File: src/rtl/alarm_output_arbiter.sv
// alarm_output_arbiter
//
// Shares the 7-segment digit path and the speaker between the clock,
// stopwatch and radio sources, and runs the alarm scheduler. The alarm
// scheduler detects a match, rings with priority over every display mode,
// and handles stop, snooze and auto-timeout.
//
// state  | meaning
// -------+-----------------------------------------------------------
// IDLE   | alarm quiet; display and speaker follow modeSelect
// RING   | alarm sounding; clock digits blink once per sec_tick
// SNOOZE | alarm paused; counting sec_ticks until it rings again
//
// Ports
//   clk, reset            system clock, synchronous active-high reset
//   sec_tick              one-clk pulse per second
//   modeSelect            0 clock, 1 stopwatch, 2 radio, 3 same as 0
//   clock_digits          BCD hh:mm:ss
//   sw_digits             BCD stopwatch digits
//   alarm_time            BCD hh:mm
//   alarm_en              alarm armed
//   btn_stop, btn_snooze  debounced one-cycle button pulses
//   radio_audio           radio square wave
//   alarm_tone            alarm square wave
//   choice, blank         digits and blanking to the digit multiplexer
//   speaker, sndOn        audio pin and amplifier enable
//   ringing, snoozing     registered state decodes
module alarm_output_arbiter #(
   parameter int RING_SECS   = 60,
   parameter int SNOOZE_SECS = 300
) (
   input  logic        clk,
   input  logic        reset,
   input  logic        sec_tick,
   input  logic [1:0]  modeSelect,
   input  logic [23:0] clock_digits,
   input  logic [23:0] sw_digits,
   input  logic [15:0] alarm_time,
   input  logic        alarm_en,
   input  logic        btn_stop,
   input  logic        btn_snooze,
   input  logic        radio_audio,
   input  logic        alarm_tone,
   output logic [23:0] choice,
   output logic        blank,
   output logic        speaker,
   output logic        sndOn,
   output logic        ringing,
   output logic        snoozing
);

   typedef enum logic [1:0] {
      ST_IDLE   = 2'd0,
      ST_RING   = 2'd1,
      ST_SNOOZE = 2'd2
   } state_t;

   localparam logic [9:0] RING_LAST   = 10'(RING_SECS - 1);
   localparam logic [9:0] SNOOZE_LAST = 10'(SNOOZE_SECS - 1);

   state_t      state_q, state_d;
   logic [9:0]  ring_cnt_q, ring_cnt_d;
   logic [9:0]  snz_cnt_q, snz_cnt_d;
   logic        blink_q, blink_d;
   logic        match_q;
   logic        match_now;
   logic        trigger;

   logic [23:0] choice_q, choice_d;
   logic        blank_q, blank_d;
   logic        speaker_q, speaker_d;
   logic        snd_on_q, snd_on_d;
   logic        ringing_q, snoozing_q;

   assign match_now = alarm_en && (clock_digits[23:8] == alarm_time)
                      && (clock_digits[7:0] == 8'h00);
   // match_q comes out of reset high so a clock already sitting on the
   // alarm time does not look like a fresh rising edge.
   assign trigger   = match_now && !match_q;

   always_comb begin
      state_d    = state_q;
      ring_cnt_d = ring_cnt_q;
      snz_cnt_d  = snz_cnt_q;
      blink_d    = blink_q;
      case (state_q)
         ST_IDLE: begin
            if (trigger) begin
               state_d    = ST_RING;
               ring_cnt_d = 10'd0;
               blink_d    = 1'b0;
            end
         end
         ST_RING: begin
            if (btn_stop) begin
               state_d = ST_IDLE;
            end else if (btn_snooze) begin
               state_d   = ST_SNOOZE;
               snz_cnt_d = 10'd0;
            end else if (!alarm_en) begin
               state_d = ST_IDLE;
            end else if (sec_tick) begin
               if (ring_cnt_q == RING_LAST) begin
                  state_d = ST_IDLE;
               end else begin
                  ring_cnt_d = ring_cnt_q + 10'd1;
                  blink_d    = !blink_q;
               end
            end
         end
         ST_SNOOZE: begin
            if (btn_stop || !alarm_en) begin
               state_d = ST_IDLE;
            end else if (sec_tick) begin
               if (snz_cnt_q == SNOOZE_LAST) begin
                  state_d    = ST_RING;
                  ring_cnt_d = 10'd0;
                  blink_d    = 1'b0;
               end else begin
                  snz_cnt_d = snz_cnt_q + 10'd1;
               end
            end
         end
         default: state_d = ST_IDLE;
      endcase
   end

   // Output selection uses the current (pre-update) state, giving the
   // two-edge input-to-output latency.
   always_comb begin
      choice_d  = clock_digits;
      blank_d   = 1'b0;
      speaker_d = 1'b0;
      snd_on_d  = 1'b0;
      if (state_q == ST_RING) begin
         blank_d   = blink_q;
         speaker_d = alarm_tone;
         snd_on_d  = 1'b1;
      end else begin
         case (modeSelect)
            2'd1: choice_d = sw_digits;
            2'd2: begin
               speaker_d = radio_audio;
               snd_on_d  = 1'b1;
            end
            default: choice_d = clock_digits;
         endcase
      end
   end

   always_ff @(posedge clk) begin
      if (reset) begin
         state_q    <= ST_IDLE;
         ring_cnt_q <= 10'd0;
         snz_cnt_q  <= 10'd0;
         blink_q    <= 1'b0;
         match_q    <= 1'b1;
         choice_q   <= 24'h0;
         blank_q    <= 1'b0;
         speaker_q  <= 1'b0;
         snd_on_q   <= 1'b0;
         ringing_q  <= 1'b0;
         snoozing_q <= 1'b0;
      end else begin
         state_q    <= state_d;
         ring_cnt_q <= ring_cnt_d;
         snz_cnt_q  <= snz_cnt_d;
         blink_q    <= blink_d;
         match_q    <= match_now;
         choice_q   <= choice_d;
         blank_q    <= blank_d;
         speaker_q  <= speaker_d;
         snd_on_q   <= snd_on_d;
         ringing_q  <= (state_q == ST_RING);
         snoozing_q <= (state_q == ST_SNOOZE);
      end
   end

   assign choice   = choice_q;
   assign blank    = blank_q;
   assign speaker  = speaker_q;
   assign sndOn    = snd_on_q;
   assign ringing  = ringing_q;
   assign snoozing = snoozing_q;

endmodule

File: config.mk
export PLATFORM = asap7
export DESIGN_NAME = alarm_output_arbiter
export DESIGN_NICKNAME = d
export VERILOG_FILES = /design/src/rtl/alarm_output_arbiter.sv
export SDC_FILE = /design/constraint.sdc
export NUM_CORES = 1
export LEC_CHECK = 0
export ABC_AREA = 1
export ABC_CLOCK_PERIOD_IN_PS = 394
export BUFFER_PORTS_ARGS = -buffer_cell BUFx2_ASAP7_75t_R
export CAP_MARGIN = 25
export CORE_MARGIN = 1
export CORE_UTILIZATION = 45
export CORNER = TC
export DETAILED_ROUTE_END_ITERATION = 10
export PLACE_DENSITY = 0.75
export REMOVE_ABC_BUFFERS = 1
export SYNTH_ARGS = -nofsm -noshare
export SYNTH_HDL_FRONTEND = slang
export SYNTH_SLANG_ARGS = --single-unit
File: constraint.sdc
# times in ps, capacitances in fF
create_clock -name clk -period 394 [get_ports clk]
set_input_delay 39.4 -clock clk [delete_from_list [all_inputs] [get_ports clk]]
set_output_delay 39.4 -clock clk [all_outputs]
set_load 1 [all_outputs]
File: asap7_excerpts/config.mk
# Some lines of asap7/config.mk
# A value set with ?= is a default, which the design's own settings replace.
export DONT_USE_CELLS          = *x1p*_ASAP7* *xp*_ASAP7*
export DONT_USE_CELLS          += SDF* ICG*
export MIN_ROUTING_LAYER       ?= M2
export MIN_CLK_ROUTING_LAYER   ?= M4
export MAX_ROUTING_LAYER       ?= M7
File: asap7_excerpts/tech.lef
# Some lines of asap7/lef/asap7_tech_1x_201209.lef
LAYER M1
  TYPE ROUTING ;
  DIRECTION VERTICAL ;
  PITCH 0.036 ;
  WIDTH 0.018 ;
END M1
LAYER M2
  TYPE ROUTING ;
  DIRECTION HORIZONTAL ;
  WIDTH 0.018 ;
  PITCH 0.045 0.036 ;
END M2
LAYER M3
  TYPE ROUTING ;
  DIRECTION VERTICAL ;
  PITCH 0.036 ;
  WIDTH 0.018 ;
END M3
LAYER M4
  TYPE ROUTING ;
  DIRECTION HORIZONTAL ;
  PITCH 0.048 ;
  WIDTH 0.024 ;
END M4
LAYER M5
  TYPE ROUTING ;
  DIRECTION VERTICAL ;
  PITCH 0.048 ;
  WIDTH 0.024 ;
END M5
LAYER M6
  TYPE ROUTING ;
  DIRECTION HORIZONTAL ;
  PITCH 0.064 ;
  WIDTH 0.032 ;
END M6
LAYER M7
  TYPE ROUTING ;
  DIRECTION VERTICAL ;
  PITCH 0.064 ;
  WIDTH 0.032 ;
  TYPE ROUTING ;
  DIRECTION VERTICAL ;
END M7
# Some lines of asap7/lef/asap7sc7p5t_28_R_1x_220121a.lef
SITE asap7sc7p5t
  CLASS CORE ;
  SIZE 0.054 BY 0.270 ;
END asap7sc7p5t
File: asap7_excerpts/setRC.tcl
# Some lines of asap7/setRC.tcl
# Resistance in kohm and capacitance in fF, per um of wire. Final timing uses extracted values instead.
set_layer_rc -layer M2 -resistance 4.62311E-02 -capacitance 1.84542E-01
set_layer_rc -layer M3 -resistance 3.63251E-02 -capacitance 1.53955E-01
set_layer_rc -layer M4 -resistance 2.03083E-02 -capacitance 1.89434E-01
set_layer_rc -layer M5 -resistance 1.93005E-02 -capacitance 1.71593E-01
set_layer_rc -layer M6 -resistance 1.18619E-02 -capacitance 1.76146E-01
set_layer_rc -layer M7 -resistance 1.25311E-02 -capacitance 1.47030E-01
set_wire_rc -signal -resistance 3.23151E-02 -capacitance 1.73323E-01
set_wire_rc -clock -resistance 5.13971E-02 -capacitance 1.44549E-01
File: asap7_excerpts/cells.lib
/* Excerpt of the cell library that the flow read, with its values unchanged. It holds, for a
   selection of cell families, the type with the most total area after synthesis of run 1. It also
   covers part of the worst setup path after synthesis of run 1. Some of that path's arcs have their
   delay table, with only the index points near the path's slews and loads. Of an arc's conditions,
   only those that set its delay on the path are kept. Further tables are examples, with their first
   few index points only. All files have the units and conditions of the first. Everything else is
   left out. */
/* asap7/lib/NLDM/asap7sc7p5t_AO_RVT_TT_nldm_211120.lib.gz */
library (asap7sc7p5t_AO_RVT_TT_nldm_211120) {
  delay_model : table_lookup;
  capacitive_load_unit (1,ff);
  leakage_power_unit : "1pW";
  time_unit : "1ps";
  voltage_unit : "1V";
  nom_temperature : 25;
  nom_voltage : 0.7;
  operating_conditions (PVT_0P7V_25C) {
    process : 1;
    temperature : 25;
    voltage : 0.7;
  }
  lu_table_template (delay_template_7x7_x1) {
    variable_1 : input_net_transition;
    variable_2 : total_output_net_capacitance;
  }
  cell (AO22x2_ASAP7_75t_R) {
    area : 0.1458;
    pin (Y) {
      direction : output;
      function : "(A1 * A2) + (B1 * B2)";
      max_capacitance : 92.16;
      timing () {
        related_pin : "B2";
        timing_sense : positive_unate;
        timing_type : combinational;
        when : "(!A1 * A2 * B1)";
        cell_fall (delay_template_7x7_x1) {
          index_1 ("10, 20, 40, 80");
          index_2 ("1.44, 2.88, 5.76");
          values ( \
            "26.7334, 30.2603, 36.0663", \
            "29.7953, 33.2919, 39.0842", \
            "35.9513, 39.4657, 45.2522", \
            "45.2968, 48.9546, 54.9892" \
          );
        }
      }
    }
    pin (A1) {
      direction : input;
      capacitance : 0.510194;
    }
    pin (A2) {
      direction : input;
      capacitance : 0.558678;
    }
    pin (B1) {
      direction : input;
      capacitance : 0.546109;
    }
    pin (B2) {
      direction : input;
      capacitance : 0.584891;
    }
  }
}
/* asap7/lib/NLDM/asap7sc7p5t_INVBUF_RVT_TT_nldm_220122.lib.gz */
library (asap7sc7p5t_INVBUF_RVT_TT_nldm_211120) {
  lu_table_template (delay_template_7x7_x1) {
    variable_1 : input_net_transition;
    variable_2 : total_output_net_capacitance;
  }
  cell (BUFx6f_ASAP7_75t_R) {
    area : 0.1458;
    pin (Y) {
      direction : output;
      function : "A";
      max_capacitance : 184.32;
      timing () {
        related_pin : "A";
        timing_sense : positive_unate;
        timing_type : combinational;
        cell_fall (delay_template_7x7_x1) {
          index_1 ("5, 10, 20");
          index_2 ("5.76, 11.52, 23.04");
          values ( \
            "18.1043, 21.8641, 28.5753", \
            "19.9362, 23.7036, 30.4251", \
            "23.4789, 27.2467, 33.9522" \
          );
        }
      }
    }
    pin (A) {
      direction : input;
      capacitance : 1.20287;
    }
  }
  cell (INVx2_ASAP7_75t_R) {
    area : 0.05832;
    pin (Y) {
      direction : output;
      function : "!A";
      max_capacitance : 92.16;
      timing () {
        related_pin : "A";
        timing_sense : negative_unate;
        timing_type : combinational;
        cell_rise (delay_template_7x7_x1) {
          index_1 ("40, 80, 160");
          index_2 ("1.44, 2.88, 5.76");
          values ( \
            "14.8689, 20.0835, 27.8112", \
            "20.0249, 27.2426, 38.1003", \
            "27.0267, 36.9854, 52.263" \
          );
        }
      }
    }
    pin (A) {
      direction : input;
      capacitance : 1.19281;
    }
  }
}
/* asap7/lib/NLDM/asap7sc7p5t_OA_RVT_TT_nldm_211120.lib.gz */
library (asap7sc7p5t_OA_RVT_TT_nldm_211120) {
  lu_table_template (delay_template_7x7_x1) {
    variable_1 : input_net_transition;
    variable_2 : total_output_net_capacitance;
  }
  cell (OAI21x1_ASAP7_75t_R) {
    area : 0.11664;
    pin (Y) {
      direction : output;
      function : "(!A1 * !A2) + (!B)";
      max_capacitance : 46.08;
      timing () {
        related_pin : "B";
        timing_sense : negative_unate;
        timing_type : combinational;
        when : "(!A1 * A2)";
        cell_fall (delay_template_7x7_x1) {
          index_1 ("5, 10, 20");
          index_2 ("0.72, 1.44");
          values ( \
            "8.22744, 10.3949", \
            "9.81541, 11.8825", \
            "12.418, 15.0063" \
          );
        }
      }
    }
    pin (A1) {
      direction : input;
      capacitance : 1.1124;
    }
    pin (A2) {
      direction : input;
      capacitance : 0.952497;
    }
    pin (B) {
      direction : input;
      capacitance : 1.25069;
    }
  }
}
/* asap7/lib/NLDM/asap7sc7p5t_SEQ_RVT_TT_nldm_220123.lib */
library (asap7sc7p5t_SEQ_RVT_TT_nldm_220123) {
  lu_table_template (delay_template_7x7) {
    variable_1 : input_net_transition;
    variable_2 : total_output_net_capacitance;
  }
  power_lut_template (passive_power_template_7x1) {
    variable_1 : input_transition_time;
  }
  cell (DFFHQNx1_ASAP7_75t_R) {
    area : 0.2916;
    leakage_power () {
      value : 229.737;
    }
    pin (QN) {
      direction : output;
      function : "IQN";
      max_capacitance : 46.08;
      timing () {
        related_pin : "CLK";
        timing_sense : non_unate;
        timing_type : rising_edge;
        cell_fall (delay_template_7x7) {
          index_1 ("5, 10");
          index_2 ("2.88, 5.76");
          values ( \
            "58.9449, 71.3712", \
            "60.6831, 73.1098" \
          );
        }
      }
    }
    pin (CLK) {
      direction : input;
      capacitance : 0.474736;
      internal_power () {
        when : "(!D * !QN)";
        fall_power (passive_power_template_7x1) {
          index_1 ("5, 10, 20");
          values ( \
            "0.573837, 0.570405, 0.564506" \
          );
        }
      }
    }
    pin (D) {
      direction : input;
      capacitance : 0.558822;
    }
    ff (IQN,IQNN) {
      clocked_on : "CLK";
      next_state : "!D";
    }
  }
}
/* asap7/lib/NLDM/asap7sc7p5t_SIMPLE_RVT_TT_nldm_211120.lib.gz */
library (asap7sc7p5t_SIMPLE_RVT_TT_nldm_211120) {
  lu_table_template (delay_template_7x7_x1) {
    variable_1 : input_net_transition;
    variable_2 : total_output_net_capacitance;
  }
  power_lut_template (power_template_7x7_x1) {
    variable_1 : input_transition_time;
    variable_2 : total_output_net_capacitance;
  }
  cell (NAND2x1_ASAP7_75t_R) {
    area : 0.08748;
    leakage_power () {
      value : 91.2355;
    }
    pin (Y) {
      direction : output;
      function : "(!A) + (!B)";
      max_capacitance : 46.08;
      timing () {
        related_pin : "B";
        timing_sense : negative_unate;
        timing_type : combinational;
        cell_fall (delay_template_7x7_x1) {
          index_1 ("40, 80, 160");
          index_2 ("0.72, 1.44");
          values ( \
            "12.9037, 16.8992", \
            "15.9811, 21.3879", \
            "19.2702, 26.6206" \
          );
        }
      }
      internal_power () {
        related_pin : "B";
        rise_power (power_template_7x7_x1) {
          index_1 ("5, 10");
          index_2 ("0.72, 1.44");
          values ( \
            "0.193895, 0.201608", \
            "0.186267, 0.19231" \
          );
        }
      }
    }
    pin (A) {
      direction : input;
      capacitance : 0.990183;
    }
    pin (B) {
      direction : input;
      capacitance : 0.990331;
    }
  }
  cell (NOR2x1_ASAP7_75t_R) {
    area : 0.08748;
    leakage_power () {
      value : 82.0628;
    }
    pin (Y) {
      direction : output;
      function : "(!A * !B)";
      max_capacitance : 46.08;
    }
    pin (A) {
      direction : input;
      capacitance : 1.00136;
    }
    pin (B) {
      direction : input;
      capacitance : 1.01718;
    }
  }
  cell (NOR2x2_ASAP7_75t_R) {
    area : 0.1458;
    pin (Y) {
      direction : output;
      function : "(!A * !B)";
      max_capacitance : 92.16;
      timing () {
        related_pin : "B";
        timing_sense : negative_unate;
        timing_type : combinational;
        cell_fall (delay_template_7x7_x1) {
          index_1 ("20, 40");
          index_2 ("1.44, 2.88, 5.76");
          values ( \
            "11.8038, 14.945, 20.0166", \
            "15.4181, 19.7415, 26.3428" \
          );
        }
      }
    }
    pin (A) {
      direction : input;
      capacitance : 1.93079;
    }
    pin (B) {
      direction : input;
      capacitance : 2.05083;
    }
  }
}
* The excerpt's cells in the synthesized netlist of run 1
Instances and area:
- DFFHQNx1 | count 53, area of all instances 15.455 sq um
- NAND2x1 | count 39, area of all instances 3.412 sq um
- NOR2x1 | count 36, area of all instances 3.149 sq um
- OAI21x1 | count 16, area of all instances 1.866 sq um
- INVx2 | count 9, area of all instances 0.525 sq um
- AO22x2 | count 1, area of all instances 0.146 sq um
- BUFx6f | count 1, area of all instances 0.146 sq um
- NOR2x2 | count 1, area of all instances 0.146 sq um
- other types (27) | count 242, area of all instances 22.584 sq um
- total | count 398, area of all instances 47.429 sq um

* Slew, load and delay along the worst setup path after synthesis of run 1
No wires, ideal clock.
Launch: kind reg2reg, launch clock arrival 0.0 ps
Arc by arc:
- DFFHQNx1 | timing arc CLK -> QN, edge in and out rise -> fall, input slew 0.0 ps, fanout 6, load capacitance 4.94 fF, arc delay 66.1 ps
- INVx2 | timing arc A -> Y, edge in and out fall -> rise, input slew 48.0 ps, fanout 4, load capacitance 4.36 fF, arc delay 25.8 ps
- NOR2x2 | timing arc B -> Y, edge in and out rise -> fall, input slew 30.2 ps, fanout 4, load capacitance 2.70 fF, arc delay 16.9 ps
- AO22x2 | timing arc B2 -> Y, edge in and out fall -> fall, input slew 24.9 ps, fanout 2, load capacitance 2.90 fF, arc delay 34.8 ps
- INVx3 | timing arc A -> Y, edge in and out fall -> rise, input slew 16.5 ps, fanout 2, load capacitance 2.50 fF, arc delay 10.8 ps
- OAI21x1 | timing arc B -> Y, edge in and out rise -> fall, input slew 12.0 ps, fanout 1, load capacitance 1.20 fF, arc delay 11.8 ps
- BUFx6f | timing arc A -> Y, edge in and out fall -> fall, input slew 13.8 ps, fanout 10, load capacitance 10.53 fF, arc delay 24.4 ps
- AOI21x1 | timing arc B -> Y, edge in and out fall -> rise, input slew 16.7 ps, fanout 7, load capacitance 6.92 fF, arc delay 38.3 ps
- NAND2x1 | timing arc B -> Y, edge in and out rise -> fall, input slew 65.8 ps, fanout 1, load capacitance 0.96 fF, arc delay 16.5 ps
- AOI21x1 | timing arc A2 -> Y, edge in and out fall -> rise, input slew 20.5 ps, fanout 1, load capacitance 0.56 fF, arc delay 13.5 ps
At the end point: arrival time 259.0 ps, data required time 372.4 ps, slack 113.4 ps

==> results.cfg, run 1 <==
[critical_path]
timing.rr.end = ring_cnt_q[2]$_SDFFE_PP0P_
worst-setup-path-type = reg -> reg
worstReg2RegStart = state_q[1]$_SDFFE_PP0P_
worstPathArrival_ps = 403
path_max_fanout = 10
cp-start-kind = flop
r2r_setup_slack_ps = 34
rr_worst_depth = 8
crit_path_end_kind = flop
worstPathRequired_ps = 437

[yosys]
netlist_area_um2 = 47.4
synthArstFlopShare_pct = 0
yosysWarnings = 1
synth-seq-cells = 53
synth.avg_cell_area_um2 = 0.119
syn-instance-count = 398
synth_cell_type_count = 35
synth_ff_type = DFFHQNx1
yosysSeqAreaShare_pct = 32.6

[clock_tree]
clock_sinks = 53
numCtsBuffers = 5
cts_root_buf = BUFx2
clock_path_buffers = 2
cts_setup_buffers = 0
cts_tree = built
cts_resized = 0
clk_latency_ps = 61
path_clk_slew_ps = 49
cts_max_level = 2

[final_layout]
multi_input_area_um2 = 27.0
nFillCells = 555
fin_nets = 570
design_area_um2 = 56.9
drive_above_1_share_pct = 36.2
area_delta_synth_final_pct = 20.1
antenna_cells = 0
seqCellArea_um2 = 15.5

[worst_hold_path]
hp-start = reset
whs_endpoint = ring_cnt_q[6]$_SDFFE_PP0P_
holdPathStages = 2
hold_path_class = in -> reg

[global_routing]
overflow = 0
grt_pass1_vias = 3666
grt_usage_pct = 8.14
grt_pass1_wl_mm = 1.62
grt_max_degree = 32

[power]
seq_power_share_pct = 42.5
swShare_pct = 39.4
switchingPower_uw = 186
power_leakage_nw = 47.2
internal-power_uw = 287
clkPwrFrac_pct = 17.5
vdd_ir_drop_max_mv = 2.57
combinationalPowerShare_pct = 40.0
powerDensity_nw_per_um2 = 8310

[floorplan]
num_rows = 37
start_util_pct = 46.5
die_h_um = 12.3
fp.coreArea_um2 = 102
die_x_um = 12.3
ioPinCount = 103
dieArea_um2 = 150

[placement]
port_buffers = 102
detailed_place_hpwl_um = 802
placed_area_um2 = 56.0
place_congestion = 0.571

[timing]
fin_skew_ps = 7.12
fin_crit_ps = 360
holdWs_ps = 3.74
fin_tns_setup_ps = 0
slew_headroom_pct = 46.3
final_max_slew_viol_count = 0
tightest_slew_ps = 172
rsz0062_at_grt = no
fin_crit_sh_pct = 91.4
hold_violations = 0
final-setup-viol-count = 0
max_freq_mhz = 2780

[route]
first_pass_iters = 4
viasPerCell = 6.48
wl_per_cell_um = 1.74
drtIter0Drc = 65
antenna_left = 0
drcViolationCount = 0
drt-total-wl_um = 995
vias = 3698

[run]
max_cap_viol_count = 0

[status]
outcome = completed
[cells by family after synthesis]
group                     after synthesis  share of synthesized area, %
DFF                                    53                          32.6
and+or+nand+nor                       144                          29.6
buffers and inverters                  97                          10.5
xor gates and xnor gates               14                          4.83
AOI/OAI and AO/OA                      90                          22.4
[flip-flops by register name, summed over array words and instances, names as in the netlist]
signal and count:
blank 1, sndOn 1, state_q 2, match_q 1
choice 24, ring_cnt_q 10, speaker 1, ringing 1
blink_q 1, snoozing 1, snz_cnt_q 10
[worst max-delay path, cell delays in order, from the launching register on]
cell	delay, ps
DFFHQNx1	83
INVx2	25
NOR2x1	38
AO22x2	43
INVx3	11
OAI21x1	42
AOI21x1	64
NAND2x1	19
AOI21x1	15
[cell usage after synthesis, types with 2 or more instances]
master / n / area [um2]
AND2x2: 11 / 0.962
AND3x1: 14 / 1.22
AND4x1: 2 / 0.204
AO21x1: 8 / 0.700
AO22x1: 4 / 0.525
AOI21x1: 23 / 2.68
AOI22x1: 4 / 0.583
BUFx2: 13 / 0.948
DFFHQNx1: 53 / 15.5
INVx1: 70 / 3.06
INVx2: 9 / 0.525
INVx3: 2 / 0.146
NAND2x1: 39 / 3.41
NAND3x1: 7 / 1.12
NOR2x1: 36 / 3.15
NOR3x1: 6 / 0.962
OA211x2: 24 / 2.80
OA21x2: 3 / 0.306
OAI21x1: 16 / 1.87
OAI22x1: 4 / 0.583
OR4x1: 25 / 2.55
OR4x2: 2 / 0.233
XNOR2x1: 2 / 0.350
XOR2x2: 10 / 1.60
[worst max path at each step]
stage                            start                         end
6_report       state_q[1]$_SDFFE_PP0P_  ring_cnt_q[2]$_SDFFE_PP0P_
5_1_grt        state_q[1]$_SDFFE_PP0P_  ring_cnt_q[8]$_SDFFE_PP0P_
4_1_cts        state_q[1]$_SDFFE_PP0P_  ring_cnt_q[2]$_SDFFE_PP0P_
3_5_place_dp   state_q[1]$_SDFFE_PP0P_  ring_cnt_q[9]$_SDFFE_PP0P_
3_3_place_gp   state_q[1]$_SDFFE_PP0P_  ring_cnt_q[8]$_SDFFE_PP0P_
2_1_floorplan  state_q[1]$_SDFFE_PP0P_  ring_cnt_q[2]$_SDFFE_PP0P_
[power by group through the flow]
stage               clock network, mW  logic, mW  registers, mW
detailed placement                  0      0.190          0.209
floorplan                           0      0.141          0.208
finish                         0.0827      0.189          0.201
global route                   0.0886      0.199          0.203
global placement                    0      0.187          0.208
CTS                            0.0837      0.190          0.201
[metrics by stage]
step	instances	power, mW	setup slack, ps	util, %
after floorplan	383	0.349	19.1	-
after global placement	561	0.396	53.8	54.9
after detailed placement	561	0.399	42.9	54.9
after CTS	570	0.475	33.9	55.8
after global routing	571	0.490	18.6	55.9
final	571	0.473	33.9	55.9
[cells in the final DEF (no fill, tap or decap)]
master / Yosys / final
BUFx4f: 0 / 1
INVx2: 9 / 9
OA21x2: 3 / 3
AO21x1: 8 / 8
AND3x1: 14 / 14
AO22x1: 4 / 4
OR4x2: 2 / 2
DFFHQNx1: 53 / 53
AO32x1: 1 / 1
INVx4: 1 / 1
INVx3: 2 / 2
NAND3x1: 7 / 7
INVx5: 0 / 1
XNOR2x2: 1 / 1
OA22x2: 1 / 1
OAI22x1: 4 / 4
AND4x1: 2 / 2
AOI211x1: 1 / 1
AOI22x1: 4 / 4
OR4x1: 25 / 25
BUFx2: 13 / 109
AO22x2: 1 / 1
NOR2x1: 36 / 36
BUFx10: 0 / 1
XOR2x1: 1 / 1
INVx1: 70 / 70
XOR2x2: 10 / 10
NOR2x2: 1 / 1
OA211x2: 24 / 24
NOR3x1: 6 / 6
XNOR2x1: 2 / 2
OR3x1: 1 / 1
BUFx3: 1 / 2
AOI21x1: 23 / 23
OAI21x1: 16 / 16
AND2x2: 11 / 11
NAND2x1: 39 / 39
[per-layer routing]
metal	share of wire (%)	routed length (um)	global-route usage [%]	vias to the layer above
M1	-	-	-	1503
M2	35	350	16.6	1903
M3	47	463	15.8	237
M4	14	137	5.05	55
M5	4.4	44	2.58	0
M6	0	0	0	0
M7	0	0	0	-
[area by class of cell]
class,instances,share of cell area [%]
Multi-Input combinational cell,248,47.4
Sequential cell,53,27.1
Timing Repair Buffer,106,13.6
Inverter,82,6.71
Tap cell,74,3.79
Clock buffer,7,1.20
Clock inverter,1,0.179
[what timing repair did]
| action | CTS | global route |
|---|---|---|
| setup endpoints to repair | 0 | 0 |
| endpoints found under the hold margin | 1 | 1 |
| hold buffers | 1 | 1 |
(Power assumes the default switching activity.)
==> run 2: changes to the inputs <==
--- a/config.mk
+++ b/config.mk
@@ -7,13 +7,13 @@
 export LEC_CHECK = 0
 export ABC_AREA = 1
 export ABC_CLOCK_PERIOD_IN_PS = 394
-export BUFFER_PORTS_ARGS = -buffer_cell BUFx2_ASAP7_75t_R
 export CAP_MARGIN = 25
 export CORE_MARGIN = 1
 export CORE_UTILIZATION = 45
 export CORNER = TC
 export DETAILED_ROUTE_END_ITERATION = 10
-export PLACE_DENSITY = 0.75
+export DONT_BUFFER_PORTS = 1
+export PLACE_DENSITY = 0.66
 export REMOVE_ABC_BUFFERS = 1
 export SYNTH_ARGS = -nofsm -noshare
 export SYNTH_HDL_FRONTEND = slang
==> results.cfg, run 2 (synthesized netlist as in run 1, its figures left out) <==
[power]
power_leakage_nw = 43.2
power_uw = 447
vdd_ir_drop_max_mv = 3.22
powerDensity_nw_per_um2 = 8400

[timing]
fin_crit_sh_pct = 88.0
fin_tns_setup_ps = 0
fin_skew_ps = 5.98
hold_violations = 0
rsz0062_at_grt = no
final-setup-viol-count = 0
slew_headroom_pct = 45.7
final_max_slew_viol_count = 0
fin_crit_ps = 347
tightest_slew_ps = 174
max_freq_mhz = 2890

[floorplan]
fp.coreArea_um2 = 102
dieArea_um2 = 150
ioPinCount = 103
start_util_pct = 46.5
die_x_um = 12.3
die_h_um = 12.3
num_rows = 37

[status]
outcome = completed

[global_routing]
grt_max_degree = 26
grt_pass1_wl_mm = 1.55
grt_usage_pct = 7.99
grt_pass1_vias = 3459
overflow = 0

[worst_hold_path]
hp-start = reset
holdPathStages = 2
hold_path_class = in -> reg
whs_endpoint = ring_cnt_q[4]$_SDFFE_PP0P_

[route]
viasPerCell = 6.80
vias = 3541
drt-total-wl_mm = 1.01
first_pass_iters = 4
drcViolationCount = 0
wl_per_cell_um = 1.93
drtIter0Drc = 52
antenna_left = 0

[critical_path]
crit_top_cell = AOI21x1
critPathTopFamily = compound AO/OA/AOI/OAI gates
worst-setup-path-type = reg -> reg
cp-start-kind = flop
r2r_setup_slack_ps = 47
rr_worst_depth = 8
worstPathArrival_ps = 391
timing.rr.end = ring_cnt_q[5]$_SDFFE_PP0P_
critPathMaxStageDelay_ps = 83
critPathBufInv = 2
crit_chain = INVx2, NOR2x1, AO22x2, INVx3, OAI21x1, AOI21x1, NAND2x1, AOI21x1
path_max_fanout = 10
slowest_stage = DFFHQNx1
worstPathRequired_ps = 438
crit_path_end_kind = flop
worstReg2RegStart = state_q[1]$_SDFFE_PP0P_
crit_start = state_q[1]$_SDFFE_PP0P_

[clock_tree]
clock_sinks = 53
path_clk_slew_ps = 47
cts_max_level = 2
numCtsBuffers = 5
clk_latency_ps = 60
cts_root_buf = BUFx2
cts_tree = built
clock_path_buffers = 2

[final_layout]
antenna_cells = 0
fin_nets = 520
drive_above_1_share_pct = 29.1
largest_register_ff_count = 24
final_cell_mix = 70 x INVx1, 59 x BUFx2, 53 x DFFHQNx1, 39 x NAND2x1, 36 x NOR2x1
area_delta_synth_final_pct = 12.1
final_util_pct = 52.1
fin_cells = 521
mostFrequentLayoutCell = INVx1

[placement]
port_buffers = 0
detailed_place_hpwl_um = 755
dp_cells = 460
place_congestion = 0.564

[run]
max_cap_viol_count = 0
==> run 2: cell types whose count changed in the layout (fill, tap and decap cells not counted), sizes merged <==
cell	delta
BUF	-50
==> run 2: power breakdown <==
part	total, mW	leakage, nW	internal [mW]	switching, mW
clock	0.0725	0.622	0.0212	0.0513
sequential	0.201	11.8	0.188	0.0127
combinational	0.173	30.8	0.0594	0.113
total	0.447	43.2	0.269	0.178
==> run 2: what timing repair did <==
action,4_1_cts,5_1_grt
hold endpoints to repair,39,21
setup buffers,0,0
hold buffers,32,21
gates resized for setup,0,0
==> run 2: through the flow <==
step | setup slack (ps) | cell area [um2] | hold WS (ps)
2_1_floorplan | 19.1 | 46.2 | 34.1
3_3_place_gp | 66.0 | 48.7 | 35.4
3_5_place_dp | 56.8 | 48.7 | 35.9
4_1_cts | 50.2 | 51.6 | 0.948
5_1_grt | 34.0 | 53.2 | 0.149
6_report | 47.4 | 53.2 | 4.39
==> run 2: how the worst max path moves through the flow <==
| stage | endpoint | slack, ps | depth (start not counted) |
|---|---|---|---|
| after floorplan | ring_cnt_q[2]$_SDFFE_PP0P_ | 19 | 8 |
| after global placement | ring_cnt_q[4]$_SDFFE_PP0P_ | 66 | 8 |
| after detailed placement | ring_cnt_q[6]$_SDFFE_PP0P_ | 57 | 8 |
| after CTS | ring_cnt_q[5]$_SDFFE_PP0P_ | 50 | 8 |
| after global routing | ring_cnt_q[4]$_SDFFE_PP0P_ | 34 | 8 |
| final | ring_cnt_q[5]$_SDFFE_PP0P_ | 47 | 8 |
==> run 2: area by class of cell <==
| class | instances | area (um2) |
|---|---|---|
| Sequential cell | 53 | 15.5 |
| Multi-Input combinational cell | 248 | 27.0 |
| Clock buffer | 7 | 0.554 |
| Clock inverter | 1 | 0.0729 |
| Fill cell | 524 | 48.8 |
| Inverter | 82 | 3.82 |
| Tap cell | 74 | 2.16 |
| Timing Repair Buffer | 56 | 4.13 |
==> run 2: layer usage <==
layer	part of all wire, %	GRT usage, %	routed length, um	vias up
M1	-	-	-	1406
M5	8.1	3.60	81	0
M7	0	0	0	-
M2	35	16.3	347	1787
M4	13	4.15	129	80
M3	44	15.3	446	268
M6	0	0	0	0
==> run 2: worst register-to-register path, stage by stage, from the launching register on <==
cell and delay [ps]:
DFFHQNx1 83, INVx2 26, NOR2x1 30, AO22x2 40, INVx3 12, OAI21x1 42
AOI21x1 64, NAND2x1 20, AOI21x1 16
==> run 3: changes to the inputs <==
--- a/config.mk
+++ b/config.mk
@@ -14,7 +14,6 @@
 export DETAILED_ROUTE_END_ITERATION = 10
 export DONT_BUFFER_PORTS = 1
 export PLACE_DENSITY = 0.66
-export REMOVE_ABC_BUFFERS = 1
 export SYNTH_ARGS = -nofsm -noshare
 export SYNTH_HDL_FRONTEND = slang
 export SYNTH_SLANG_ARGS = --single-unit
==> results.cfg, run 3 (synthesized netlist as in run 1, its figures left out) <==
[status]
outcome = completed

[floorplan]
ioPinCount = 103
num_rows = 37
dieArea_um2 = 150
fp.coreArea_um2 = 102
die_x_um = 12.3
die_h_um = 12.3
start_util_pct = 46.5

[critical_path]
crit_path_end_kind = flop
critPathMaxStageDelay_ps = 91
worst-setup-path-type = reg -> reg
cp-start-kind = flop
worstReg2RegStart = state_q[1]$_SDFFE_PP0P_
r2r_setup_slack_ps = 70
timing.rr.end = choice[15]$_SDFF_PP0_
path_max_fanout = 24
critPathBufInv = 2
rr_worst_depth = 5
worstPathArrival_ps = 371
critPathTopFamily = simple AND/OR/NAND/NOR gates
slowest_stage = AND3x1
worstPathRequired_ps = 441
crit_chain = INVx2, NOR2x1, INVx4, AND3x1, OA211x2

[clock_tree]
path_clk_slew_ps = 47
clock_path_buffers = 2
cts_setup_buffers = 0
cts_tree = built
cts_root_buf = BUFx2
clk_latency_ps = 59
numCtsBuffers = 5
clock_sinks = 53
cts_max_level = 2

[final_layout]
fin_nets = 521
mostFrequentLayoutCell = INVx1
final_cell_mix = 70 x INVx1, 59 x BUFx2, 53 x DFFHQNx1, 39 x NAND2x1, 36 x NOR2x1
area_delta_synth_final_pct = 12.3
design_area_um2 = 53.2
antenna_cells = 0
largest_register_ff_count = 24
drive_above_1_share_pct = 29.2

[route]
drtIter0Drc = 72
drt-total-wl_mm = 1.02
wl_per_cell_um = 1.95
drcViolationCount = 0
first_pass_iters = 4
antenna_left = 0
viasPerCell = 6.84
vias = 3568

[global_routing]
grt_max_degree = 26
grt_usage_pct = 8.18
overflow = 0
grt_pass1_wl_mm = 1.59
grt_pass1_vias = 3452

[run]
max_cap_viol_count = 0

[timing]
final_max_slew_viol_count = 0
fin_tns_setup_ps = 0
fin_crit_ps = 324
rsz0062_at_grt = no
final-setup-viol-count = 0
max_freq_mhz = 3090
fin_crit_sh_pct = 82.2
slew_headroom_pct = 45.6
hold_violations = 0
tightest_slew_ps = 174
fin_skew_ps = 5.56

[placement]
place_congestion = 0.579
port_buffers = 0
placed_area_um2 = 48.8
detailed_place_hpwl_um = 764

[power]
internal-power_uw = 272
power_leakage_nw = 43.4
swShare_pct = 39.6
clkPwrFrac_pct = 16.1
seq_power_share_pct = 44.7
switchingPower_uw = 178
powerDensity_nw_per_um2 = 8450
combinationalPowerShare_pct = 39.2
vdd_ir_drop_max_mv = 2.33

[worst_hold_path]
holdPathStages = 2
hp-start = clock_digits[4]
whs_endpoint = choice[4]$_SDFF_PP0_
hold_path_class = in -> reg

[yosys]
synth_nets = 472
run 3: changes by cell type in the layout (fill, tap and decap cells not counted), sizes merged:
cell / previous run / this run
BUF: 63 / 64
run 3: power by group through the flow:
stage               sequential (mW)  combinational, mW  clock (mW)
floorplan                     0.208              0.156           0
global placement              0.209              0.166           0
detailed placement            0.209              0.167           0
CTS                           0.201              0.174      0.0738
global route                  0.202              0.186      0.0785
finish                        0.201              0.176      0.0723
run 3: how the worst max path moves through the flow:
| stage | endpoint | start | cells after the start | slack [ps] |
|---|---|---|---|---|
| finish | choice[15]$_SDFF_PP0_ | state_q[1]$_SDFFE_PP0P_ | 5 | 70 |
| global route | choice[11]$_SDFF_PP0_ | state_q[1]$_SDFFE_PP0P_ | 5 | 59 |
| CTS | choice[13]$_SDFF_PP0_ | state_q[1]$_SDFFE_PP0P_ | 5 | 71 |
| detailed placement | choice[13]$_SDFF_PP0_ | state_q[1]$_SDFFE_PP0P_ | 5 | 77 |
| global placement | choice[16]$_SDFF_PP0_ | state_q[1]$_SDFFE_PP0P_ | 5 | 78 |
| floorplan | ring_cnt_q[2]$_SDFFE_PP0P_ | state_q[0]$_SDFFE_PP0P_ | 9 | 113 |
run 3: timing repair:
item,in CTS,in global routing
gates resized for setup,0,0
hold buffers,31,22
endpoints found under the setup margin,0,0
endpoints found under the hold margin,39,22
run 3: per-stage QoR:
step                hold slack [ps]  setup WS, ps  instances  utilization [%]  total power, mW
finish                         4.86          70.3        522             52.2            0.450
global route                -0.0489          58.9        522             52.2            0.467
CTS                            1.33          71.0        500             50.7            0.449
detailed placement             36.8          77.4        461             47.8            0.376
global placement               37.7          78.2        461             47.8            0.375
floorplan                      46.0           113        398                -            0.364
run 3: layer usage:
metal | GRT usage, % | wire length, um | vias up
M6 | 0 | 0 | 2
M5 | 3.00 | 57 | 4
M4 | 5.24 | 152 | 68
M2 | 16.1 | 347 | 1804
M3 | 15.9 | 457 | 284
M7 | 0 | 1 | -
M1 | - | - | 1406
run 3: final cells by class:
type	instances	area, um2
clock buffers	7	0.554
clock inverters	1	0.0729
fillers	546	48.7
inverters	82	3.82
multi-input cells	248	27.0
flip-flops and latches	53	15.5
well taps	74	2.16
repair buffers	57	4.21
